File: src/rtl/tube_pkg.sv
// Shared character codes and seven-segment glyphs ({a,b,c,d,e,f,g}, active-high) for the tube driver and capture logic.
// Blank decodes to code 0, which is also CHAR_A; S omits g so that it stays distinct from 5.
package tube_pkg;

    localparam logic [5:0] CHAR_A     = 6'b000000;
    localparam logic [5:0] CHAR_D     = 6'b000011;
    localparam logic [5:0] CHAR_L     = 6'b001011;
    localparam logic [5:0] CHAR_P     = 6'b001111;
    localparam logic [5:0] CHAR_S     = 6'b010010;
    localparam logic [5:0] CHAR_T     = 6'b010011;
    localparam logic [5:0] CHAR_U     = 6'b101100;
    localparam logic [5:0] CHAR_Y     = 6'b110000;
    localparam logic [5:0] CHAR_1     = 6'b110011;
    localparam logic [5:0] CHAR_2     = 6'b110100;
    localparam logic [5:0] CHAR_3     = 6'b110101;
    localparam logic [5:0] CHAR_4     = 6'b110110;
    localparam logic [5:0] CHAR_5     = 6'b110111;
    localparam logic [5:0] CHAR_6     = 6'b111000;
    localparam logic [5:0] CHAR_7     = 6'b111001;
    localparam logic [5:0] CHAR_NAT   = 6'b111100;
    localparam logic [5:0] CHAR_HI    = 6'b111101;
    localparam logic [5:0] CHAR_LO    = 6'b111110;
    localparam logic [5:0] CHAR_UNK   = 6'b111111;
    localparam logic [5:0] CHAR_BLANK = 6'b000000;

    localparam logic [6:0] SEG_BLANK = 7'b0000000;
    localparam logic [6:0] SEG_A     = 7'b1110111;
    localparam logic [6:0] SEG_D     = 7'b0111101;
    localparam logic [6:0] SEG_L     = 7'b0001110;
    localparam logic [6:0] SEG_P     = 7'b1100111;
    localparam logic [6:0] SEG_S     = 7'b1011010;
    localparam logic [6:0] SEG_T     = 7'b0001111;
    localparam logic [6:0] SEG_U     = 7'b0111110;
    localparam logic [6:0] SEG_Y     = 7'b0111011;
    localparam logic [6:0] SEG_1     = 7'b0110000;
    localparam logic [6:0] SEG_2     = 7'b1101101;
    localparam logic [6:0] SEG_3     = 7'b1111001;
    localparam logic [6:0] SEG_4     = 7'b0110011;
    localparam logic [6:0] SEG_5     = 7'b1011011;
    localparam logic [6:0] SEG_6     = 7'b1011111;
    localparam logic [6:0] SEG_7     = 7'b1110000;
    localparam logic [6:0] SEG_NAT   = 7'b0110111;
    localparam logic [6:0] SEG_HI    = 7'b1000000;
    localparam logic [6:0] SEG_LO    = 7'b0001000;

    typedef enum logic [1:0] {
        IDLE    = 2'd0,
        COLLECT = 2'd1,
        LOST    = 2'd2
    } state_e;

    function automatic logic is_onehot8(input logic [7:0] v);
        return (v != 8'd0) && ((v & (v - 8'd1)) == 8'd0);
    endfunction

endpackage

File: src/rtl/tube_scan_capture_seg_to_char.sv
// Combinational glyph decoder: 7-bit segment pattern to 6-bit character code plus a match flag.
// Zero latency; no flow control.
module seg_to_char
    import tube_pkg::*;
(
    input  logic [6:0] seg_i,
    output logic [5:0] code_o,
    output logic       vld_o
);

    always_comb begin
        code_o = CHAR_UNK;
        vld_o  = 1'b1;
        case (seg_i)
            SEG_BLANK: code_o = CHAR_BLANK;
            SEG_A:     code_o = CHAR_A;
            SEG_D:     code_o = CHAR_D;
            SEG_L:     code_o = CHAR_L;
            SEG_P:     code_o = CHAR_P;
            SEG_S:     code_o = CHAR_S;
            SEG_T:     code_o = CHAR_T;
            SEG_U:     code_o = CHAR_U;
            SEG_Y:     code_o = CHAR_Y;
            SEG_1:     code_o = CHAR_1;
            SEG_2:     code_o = CHAR_2;
            SEG_3:     code_o = CHAR_3;
            SEG_4:     code_o = CHAR_4;
            SEG_5:     code_o = CHAR_5;
            SEG_6:     code_o = CHAR_6;
            SEG_7:     code_o = CHAR_7;
            SEG_NAT:   code_o = CHAR_NAT;
            SEG_HI:    code_o = CHAR_HI;
            SEG_LO:    code_o = CHAR_LO;
            default: begin
                code_o = CHAR_UNK;
                vld_o  = 1'b0;
            end
        endcase
    end

endmodule

File: src/rtl/tube_scan_capture.sv
// Passive capture of the scanned 8-digit tube bus into a 48-bit frame; frame_valid lands STABLE_CYC+2 cycles
// after the last digit settles at the pins. Purely observing: no backpressure, the bus is never stalled.
module tube_scan_capture
    import tube_pkg::*;
#(
    parameter int STABLE_CYC  = 4,
    parameter int TIMEOUT_CYC = 200000,
    parameter int CNT_W       = 18
) (
    input  logic        sys_clk,
    input  logic        sys_rest,
    input  logic [7:0]  sel,
    input  logic [7:0]  tub1,
    input  logic [7:0]  tub2,
    output logic [47:0] frame,
    output logic [7:0]  dp_mask,
    output logic        frame_valid,
    output logic        frame_changed,
    output logic        decode_err,
    output logic        scan_lost
);

    localparam int SW = $clog2(STABLE_CYC + 1);

    logic [7:0]       sel_q, tub1_q, tub2_q, last_sel_q, last_seg_q;
    logic [SW-1:0]    stab_q, stab_d;
    logic [CNT_W-1:0] tmo_q, tmo_d;
    state_e           state_q, state_d;
    logic [7:0]       seen_q, seen_d;
    logic [47:0]      shadow_q, shadow_d, frame_q, frame_d;
    logic [7:0]       shdp_q, shdp_d, dp_q, dp_d;
    logic             fv_q, fv_d, fc_q, fc_d, err_q, err_d, lost_q, lost_d;

    logic [7:0] seg_byte;
    logic       bus_changed, accept;
    logic [5:0] dec_code, digit_code;
    logic       dec_vld;

    assign seg_byte    = (|sel_q[7:4]) ? tub1_q : tub2_q;
    assign bus_changed = (sel_q != last_sel_q) || (seg_byte != last_seg_q);

    always_comb begin
        stab_d = stab_q;
        if (bus_changed)
            stab_d = SW'(1);
        else if (stab_q != SW'(STABLE_CYC))
            stab_d = stab_q + SW'(1);
    end

    // Accept only on the transition into the saturated count, so a long dwell captures once.
    assign accept = (stab_d == SW'(STABLE_CYC)) && (bus_changed || (stab_q != SW'(STABLE_CYC)))
                    && is_onehot8(sel_q);

    seg_to_char u_seg_to_char (
        .seg_i  (seg_byte[7:1]),
        .code_o (dec_code),
        .vld_o  (dec_vld)
    );

    assign digit_code = dec_vld ? dec_code : CHAR_UNK;

    always_comb begin
        state_d  = state_q;
        seen_d   = seen_q;
        shadow_d = shadow_q;
        shdp_d   = shdp_q;
        frame_d  = frame_q;
        dp_d     = dp_q;
        fv_d     = 1'b0;
        fc_d     = 1'b0;
        lost_d   = lost_q;
        err_d    = err_q | (accept & ~dec_vld);
        tmo_d    = tmo_q;

        if (state_q == IDLE || accept)
            tmo_d = '0;
        else if (tmo_q != CNT_W'(TIMEOUT_CYC))
            tmo_d = tmo_q + CNT_W'(1);

        if (state_q == COLLECT && seen_q == 8'hFF) begin
            frame_d = shadow_q;
            dp_d    = shdp_q;
            fv_d    = 1'b1;
            fc_d    = ({shadow_q, shdp_q} != {frame_q, dp_q});
            seen_d  = 8'h00;
        end

        if (accept) begin
            for (int j = 0; j < 8; j++) begin
                if (sel_q[j]) begin
                    shadow_d[j*6 +: 6] = digit_code;
                    shdp_d[j]          = seg_byte[0];
                end
            end
            seen_d = seen_d | sel_q;
        end

        case (state_q)
            IDLE: begin
                if (accept)
                    state_d = COLLECT;
            end
            COLLECT: begin
                if (!accept && tmo_q == CNT_W'(TIMEOUT_CYC)) begin
                    state_d = LOST;
                    lost_d  = 1'b1;
                    seen_d  = 8'h00;
                end
            end
            LOST: begin
                if (accept) begin
                    state_d = COLLECT;
                    lost_d  = 1'b0;
                end
            end
            default: state_d = IDLE;
        endcase
    end

    always_ff @(posedge sys_clk) begin
        if (sys_rest) begin
            sel_q      <= '0;
            tub1_q     <= '0;
            tub2_q     <= '0;
            last_sel_q <= '0;
            last_seg_q <= '0;
            stab_q     <= '0;
            tmo_q      <= '0;
            state_q    <= IDLE;
            seen_q     <= '0;
            shadow_q   <= '0;
            shdp_q     <= '0;
            frame_q    <= '0;
            dp_q       <= '0;
            fv_q       <= 1'b0;
            fc_q       <= 1'b0;
            err_q      <= 1'b0;
            lost_q     <= 1'b0;
        end else begin
            sel_q      <= sel;
            tub1_q     <= tub1;
            tub2_q     <= tub2;
            last_sel_q <= sel_q;
            last_seg_q <= seg_byte;
            stab_q     <= stab_d;
            tmo_q      <= tmo_d;
            state_q    <= state_d;
            seen_q     <= seen_d;
            shadow_q   <= shadow_d;
            shdp_q     <= shdp_d;
            frame_q    <= frame_d;
            dp_q       <= dp_d;
            fv_q       <= fv_d;
            fc_q       <= fc_d;
            err_q      <= err_d;
            lost_q     <= lost_d;
        end
    end

    assign frame         = frame_q;
    assign dp_mask       = dp_q;
    assign frame_valid   = fv_q;
    assign frame_changed = fc_q;
    assign decode_err    = err_q;
    assign scan_lost     = lost_q;

endmodule

File: config.mk
export PLATFORM = ihp-sg13g2
export DESIGN_NAME = tube_scan_capture
export DESIGN_NICKNAME = d
export VERILOG_FILES = /design/src/rtl/tube_pkg.sv /design/src/rtl/tube_scan_capture_seg_to_char.sv /design/src/rtl/tube_scan_capture.sv
export SDC_FILE = /design/constraint.sdc
export NUM_CORES = 1
export LEC_CHECK = 0
export BUFFER_PORTS_ARGS = -buffer_cell sg13g2_buf_2
export CORE_MARGIN = 25
export CORE_UTILIZATION = 45
export CTS_BUF_LIST = sg13g2_buf_16
export CTS_CLUSTER_SIZE = 7
export DETAILED_ROUTE_END_ITERATION = 6
export PLACE_DENSITY = 0.74
export SYNTH_ARGS = -nofsm -noshare
export SYNTH_HDL_FRONTEND = slang
export SYNTH_SLANG_ARGS = --single-unit
File: constraint.sdc
create_clock -name sys_clk -period 2.2 [get_ports sys_clk]
set_clock_uncertainty 0.2 [all_clocks]
set_input_delay 0.44 -clock sys_clk [delete_from_list [all_inputs] [get_ports sys_clk]]
set_output_delay 0.44 -clock sys_clk [all_outputs]
set_load 0.01 [all_outputs]
==> flow_summary.ini, run 1 <==
[setup_path]
rr_worst_depth = 10
slowest_stage = or4_2
cp_common_cell = nand2_1
timing.critical_path.from = sel_q[6]
worstPathRequired_ps = 2160
path_delay_family = simple AND/OR/NAND/NOR gates
reg2reg_from = sel_q[6]
cp_num_buf_inv = 3
rrSetupSlack_ps = 100
cp.depth = 10
slowest_delay_ps = 350
cp-start-kind = register
arrival_ps = 2060
path_cells = or4_2 > buf_1 > nand2_1 > nand3_1 > nor4_2 > buf_2 > and3_1 > buf_8 > nand2_1 > a21oi_1
crit_fanout = 8
crit_type = reg2reg
r2r_end = shdp_q[2]
critPathCapture = shdp_q[2]
end_kind = register

[cts]
cts_tree = done
cts_htree_levels = 5
cts_hold_buf = 0
clk_pin_slew_ps = 20
cts_root_buffer = buf_16
clockBufferDepth = 3
clk_latency_ps = 290
cts.sinks = 187
numCtsBuffers = 49

[route]
wl_metal2_mm = 18.7
drtIter0Drc = 465
routed_via_density = 5.84
drc = 0
via_count = 8060
wl_per_cell_um = 25.9
ant_nets = 0
first_pass_iters = 4
route.metal3.wl_mm = 15.6
wl_metal4_mm = 1.48
totalWireLength_mm = 35.8

[sta]
drv_fanout = 1
tightest_slew_ps = 522
tns_ps = 0
fin_crit_sh_pct = 95.4
fmaxAchievable_ghz = 0.476
hold_viol = 0
rsz0062_at_grt = false
post-route-min-period_ps = 2100
relSlewSlack_pct = 79.2
slew_viol_final = 0
finalSetupViolations = 0

[hold_path]
hold_start = decode_err
hp-class = reg2reg
whs_path_depth = 2

[finish]
design_area_um2 = 22000
final_nets = 1404
drive_gt1_share_pct = 13.8
most-common-layout-cells = dfrbpq_1, tiehi, nand2_1
synthToLayoutAreaGrowth_pct = 23.9
diodes = 0

[floorplan]
die_x_um = 249
coreArea_um2 = 39000
io-pin-count = 86
initial_core_util_pct = 45.7
die-area_um2 = 61900
tapCellCount = 0
dieHeight_um = 249
std_cell_rows = 52

[outcome]
violations = max-fanout violations
status = complete, but fails checks

[synth]
syn_inst = 1030
yosysWarnings = 1
synth_ff_type = dfrbpq_1
netlist_area_um2 = 17800
ys_types = 34
syn_area_per_cell_um2 = 17.3
synth_seq_area_share_pct = 51.5
ys_seq_elements = 187

[place]
place_congestion = 0.524
dpl.hpwl_mm = 27.3
postPlaceCellArea_um2 = 19700
port_buffers = 85

[power_and_ir_drop]
ir_drop_v = 0.00665
pwr-share-clk_pct = 47.1
seqPwrFrac_pct = 49.3
p_sw_share_pct = 15.6
power_density_nw_per_um2 = 430
p_int_mw = 8.01
switching_power_mw = 1.48
p_leak_nw = 1200
share_comb_of_total_power_pct = 3.5

[grt]
grt_max_degree = 17
grt_use_metal2_pct = 19.0
antenna_found_initial = 0
grt_usage_pct = 7.66
grt_pass1_vias = 8233
grt_overflow_total = 0
grt_pass1_wl_mm = 55.3
grt.busiest_layer = Metal2
grt_util_metal3_pct = 12.1
grtUsagemetal4_pct = 0.308

[job]
max_cap_viol_count = 0
[Yosys cell counts (5+ instances only)]
library cell / n / area [um2]
and3_1: 25 / 318
or4_1: 12 / 174
buf_4: 11 / 160
nor2b_1: 43 / 390
nand2_1: 154 / 1120
nand4_1: 21 / 229
nand3_1: 11 / 99.8
nor4_1: 31 / 337
buf_1: 49 / 356
nor2_1: 42 / 305
a22oi_1: 8 / 86.8
nor4_2: 9 / 196
a21oi_1: 125 / 1130
xnor2_1: 12 / 174
o21ai_1: 61 / 553
or2_1: 9 / 81.6
or3_1: 5 / 63.5
dfrbpq_1: 187 / 9160
inv_1: 15 / 81.6
nor3_1: 12 / 109
nand3b_1: 5 / 63.5
nand2b_1: 29 / 263
and2_1: 17 / 154
mux2_1: 9 / 163
buf_2: 9 / 81.6
buf_8: 18 / 425
a21oi_2: 10 / 145
xor2_1: 76 / 1100
[cell families (layout without fill, tap and decap cells)]
| group | Yosys count | count (layout) | share of synthesized area, % |
|---|---|---|---|
| simple gates | 431 | 431 | 22.4 |
| other cells | 1 | 187 | 0.0408 |
| flops | 187 | 187 | 51.5 |
| buf+inv | 104 | 269 | 6.71 |
| mux | 9 | 9 | 0.918 |
| compound gates | 210 | 210 | 11.2 |
| xor+xnor | 88 | 88 | 7.18 |
[power by group through the flow]
| stage | logic (mW) | clock network [mW] | registers [mW] |
|---|---|---|---|
| 2_1_floorplan | 0.259 | 0 | 4.69 |
| 3_3_place_gp | 0.307 | 0 | 4.71 |
| 3_5_place_dp | 0.311 | 0 | 4.71 |
| 4_1_cts | 0.315 | 4.51 | 4.68 |
| 5_1_grt | 0.372 | 4.66 | 4.68 |
| 6_report | 0.337 | 4.47 | 4.68 |
[state kept, by name, indices dropped and copies added (netlist names), 2 cells and up]
| register | flops |
|---|---|
| stab_q | 3 |
| sel_q | 8 |
| dp_mask | 8 |
| tub1_q | 8 |
| last_seg_q | 8 |
| shdp_q | 8 |
| state_q | 2 |
| shadow_q | 48 |
| tub2_q | 8 |
| tmo_q | 18 |
| seen_q | 8 |
| frame | 48 |
| last_sel_q | 8 |
[stage by stage]
step | utilization (%) | setup WS [ps] | instances | hold slack, ps | power (mW)
6_report | 56.6 | 100 | 1381 | 84.8 | 9.49
5_1_grt | 56.6 | 3.91 | 1381 | 62.4 | 9.71
4_1_cts | 56.3 | 26.7 | 1376 | 70.6 | 9.50
3_5_place_dp | 50.5 | -27.0 | 1322 | 78.7 | 5.02
3_3_place_gp | 50.5 | 94.8 | 1322 | 79.3 | 5.02
2_1_floorplan | - | 315 | 1216 | 83.8 | 4.95
[what timing repair did]
item                                   in CTS  in global routing
endpoints found under the hold margin       0                  0
setup buffers                               0                  5
setup endpoints to repair                  12                 72
gates resized for setup                     3                 17
pin swaps                                   0                  6
[how the worst min path moves through the flow]
| stage | endpoint | slack, ps |
|---|---|---|
| after floorplan | seen_q[1] | 80 |
| after global placement | decode_err | 80 |
| after detailed placement | decode_err | 80 |
| after CTS | tub1_q[5] | 70 |
| after global routing | tub1_q[5] | 60 |
| final | decode_err | 80 |
[routing by layer]
layer   up-vias  share of wire (%)
Metal5        -              0.081
Metal4        5                4.1
Metal3      223                 44
Metal2     3669                 52
Metal1     4163                  -
[final cells by class]
cell class	count	area (um2)
clock buffer	49	2220
inverter	15	81.6
clock inverter	5	27.2
sequential	187	9160
tie	187	1360
fill	2049	16900
timing repair buffer	200	1730
multi-input combinational	738	7460
[worst reg2reg max path, delay by kind of cell, from the launching register on]
kind            cells  stage delay, ps
simple gates        6            1020
buf+inv             3             450
flops               1             200
compound gates      1             100
(Power assumes the default switching activity.)
==> run 2, diff against run 1 <==
Settings changed: ABC_AREA set to 1, CORE_ASPECT_RATIO set to 1.4, PLACE_DENSITY 0.74 to 0.75, SLEW_MARGIN set to 30.
==> flow_summary.ini, run 2 <==
[finish]
synthToLayoutAreaGrowth_pct = 28.4
final_nets = 1446
most-common-layout-cells = dfrbpq_1, tiehi, inv_1
final_util_pct = 58.5
design_area_um2 = 21600
diodes = 0
filler_cell_count = 1956
drive_gt1_share_pct = 15.7

[setup_path]
path_cells = nor2_2 > buf_4 > nand3_1 > nand2_2 > xor2_1 > nand3_1 > nor2b_2 > nand2_2 > nor2b_2 > buf_1 > nand2_2 > buf_1 > a21oi_1 > nor2b_1
r2r_end = shadow_q[32]
rr_worst_depth = 14
cp-start-kind = register
arrival_ps = 2050
worstPathRequired_ps = 2160
crit_type = reg2reg
crit_fanout = 8
slowest_stage = dfrbpq_1
rrSetupSlack_ps = 110
reg2reg_from = sel_q[5]
cp_common_cell = nand2_2
slowest_delay_ps = 200
end_kind = register

[route]
ant_nets = 0
wl_metal2_mm = 18.6
routed_via_density = 5.53
via_count = 7868
route.metal3.wl_mm = 12.8
first_pass_iters = 4
drc = 0
totalWireLength_mm = 33.3
wl_per_cell_um = 23.4
drtIter0Drc = 420
wl_metal4_mm = 1.89

[grt]
grt_overflow_total = 0
grt_max_degree = 17
grt_pass1_wl_mm = 50.7
grt_pass1_vias = 7579
antenna_found_initial = 0
grt_usage_pct = 7.44

[synth]
ys_types = 34
synth_most_common_cell = dfrbpq_1
synth_top_area_share_pct = 54.5
syn_inst = 1039
synth_common_cells = dfrbpq_1, inv_1, a21oi_1, nor2_1, o21ai_1
ys_seq_elements = 187
netlist_area_um2 = 16800
synth_top_area_cell = dfrbpq_1
synth_seq_area_share_pct = 54.5
synth.area.top_cells = dfrbpq_1, a21oi_1, nor2_1
yosysWarnings = 1
synth_ff_type = dfrbpq_1
syn_area_per_cell_um2 = 16.2

[floorplan]
initial_core_util_pct = 45.6
dieHeight_um = 279
die_x_um = 213
coreArea_um2 = 36900
die-area_um2 = 59500
std_cell_rows = 60
tapCellCount = 0
io-pin-count = 86

[sta]
fmaxAchievable_ghz = 0.479
relSlewSlack_pct = 84.3
slew_viol_final = 0
fin_crit_sh_pct = 94.8
drv_fanout = 1
post-route-min-period_ps = 2090
hold_viol = 0
finalSetupViolations = 0
rsz0062_at_grt = true
tightest_slew_ps = 393

[hold_path]
hp-class = reg2reg
min_to = decode_err
hold_start = decode_err
whs_path_depth = 2

[cts]
clockBufferDepth = 3
numCtsBuffers = 49
clk_pin_slew_ps = 20
cts_root_buffer = buf_16
cts_hold_buf = 0
clk_latency_ps = 290
cts_tree = done
cts_htree_levels = 5
cts.sinks = 187

[place]
dpl.hpwl_mm = 25.6
place_congestion = 0.508
port_buffers = 85
postPlaceCellArea_um2 = 19000

[power_and_ir_drop]
seqPwrFrac_pct = 49.4
p_leak_nw = 1090
p_sw_share_pct = 15.4
power_density_nw_per_um2 = 437
switching_power_mw = 1.46
finalPower_mw = 9.45
pwr-share-clk_pct = 47.2
p_int_mw = 7.99
share_comb_of_total_power_pct = 3.4
ir_drop_v = 0.0109

[outcome]
status = complete, but fails checks
violations = max-fanout violations

[job]
max_cap_viol_count = 0
==> run 2: changes by cell type after synthesis, moves of 26 or more <==
| cell | change |
|---|---|
| inv_1 | +94 |
| nand2_1 | -88 |
| nand2_2 | +26 |
| nor2_1 | +64 |
| nor2b_1 | +33 |
| nor3_1 | +43 |
| xor2_1 | -34 |
==> run 2: power by group through the flow <==
| stage | clock network [mW] | logic (mW) | registers (mW) |
|---|---|---|---|
| final | 4.46 | 0.321 | 4.66 |
| after global routing | 4.63 | 0.357 | 4.66 |
| after CTS | 4.50 | 0.296 | 4.66 |
| after detailed placement | 0 | 0.285 | 4.69 |
| after global placement | 0 | 0.280 | 4.69 |
| after floorplan | 0 | 0.223 | 4.69 |
==> run 2: repair_timing <==
item,CTS,global route
resized for setup,0,18
setup buffers,12,14
endpoints found under the setup margin,22,74
pin swaps,2,7
==> run 2: cell families (layout without fill, tap and decap cells) <==
group | after synthesis | after routing | share of synthesized area, %
buffers and inverters | 174 | 372 | 7.60
other | 1 | 187 | 0.0432
and+or+nand+nor | 423 | 423 | 22.2
DFF | 187 | 187 | 54.5
xor gates and xnor gates | 54 | 54 | 4.66
AOI/OAI and AO/OA | 200 | 200 | 11.0
==> run 2: final cells by class <==
type,count,area (um2),share of cell area (%)
inverter,122,713,3.30
tie,187,1360,6.29
clock buffer,49,2220,10.3
timing repair buffer,196,1710,7.92
multi-input combinational,677,6400,29.6
sequential,187,9160,42.4
clock inverter,5,27.2,0.126
==> run 2: worst max path at each step <==
stage	from	slack [ps]	cells past startpoint	end
final	sel_q[5]	110	14	shadow_q[32]
after global routing	sel_q[5]	-70	13	shadow_q[25]
after CTS	sel_q[5]	10	14	shadow_q[20]
after detailed placement	sel_q[5]	-50	16	shadow_q[9]
after global placement	sel_q[5]	30	16	shadow_q[21]
after floorplan	sel_q[4]	410	17	shadow_q[45]
==> run 2: worst max-delay path: cells and delay by family, from the launching register on <==
family / cells / cell delay, ps
AO/OA/AOI/OAI: 1 / 90
XOR/XNOR: 1 / 130
buffers and inverters: 3 / 430
flip-flops: 1 / 200
AND/OR/NAND/NOR: 9 / 900
==> run 2: metal layers <==
metal | share of wire, % | global-route usage [%] | vias to the layer above
Metal3 | 38 | 10.5 | 282
Metal4 | 5.7 | 0.362 | 2
Metal5 | 0.0090 | 0 | -
Metal1 | - | - | 4108
Metal2 | 56 | 19.9 | 3476
==> run 2: stage by stage <==
step | setup slack, ps | std cells | TNS [ps] | hold slack, ps
after floorplan | 406 | 1225 | 0 | 62.6
after global placement | 28.3 | 1343 | 0 | 73.5
after detailed placement | -46.3 | 1343 | -332 | 84.8
after CTS | 11.8 | 1409 | 0 | 67.2
after global routing | -68.8 | 1423 | -685 | 63.9
final | 114 | 1423 | 0 | 87.8
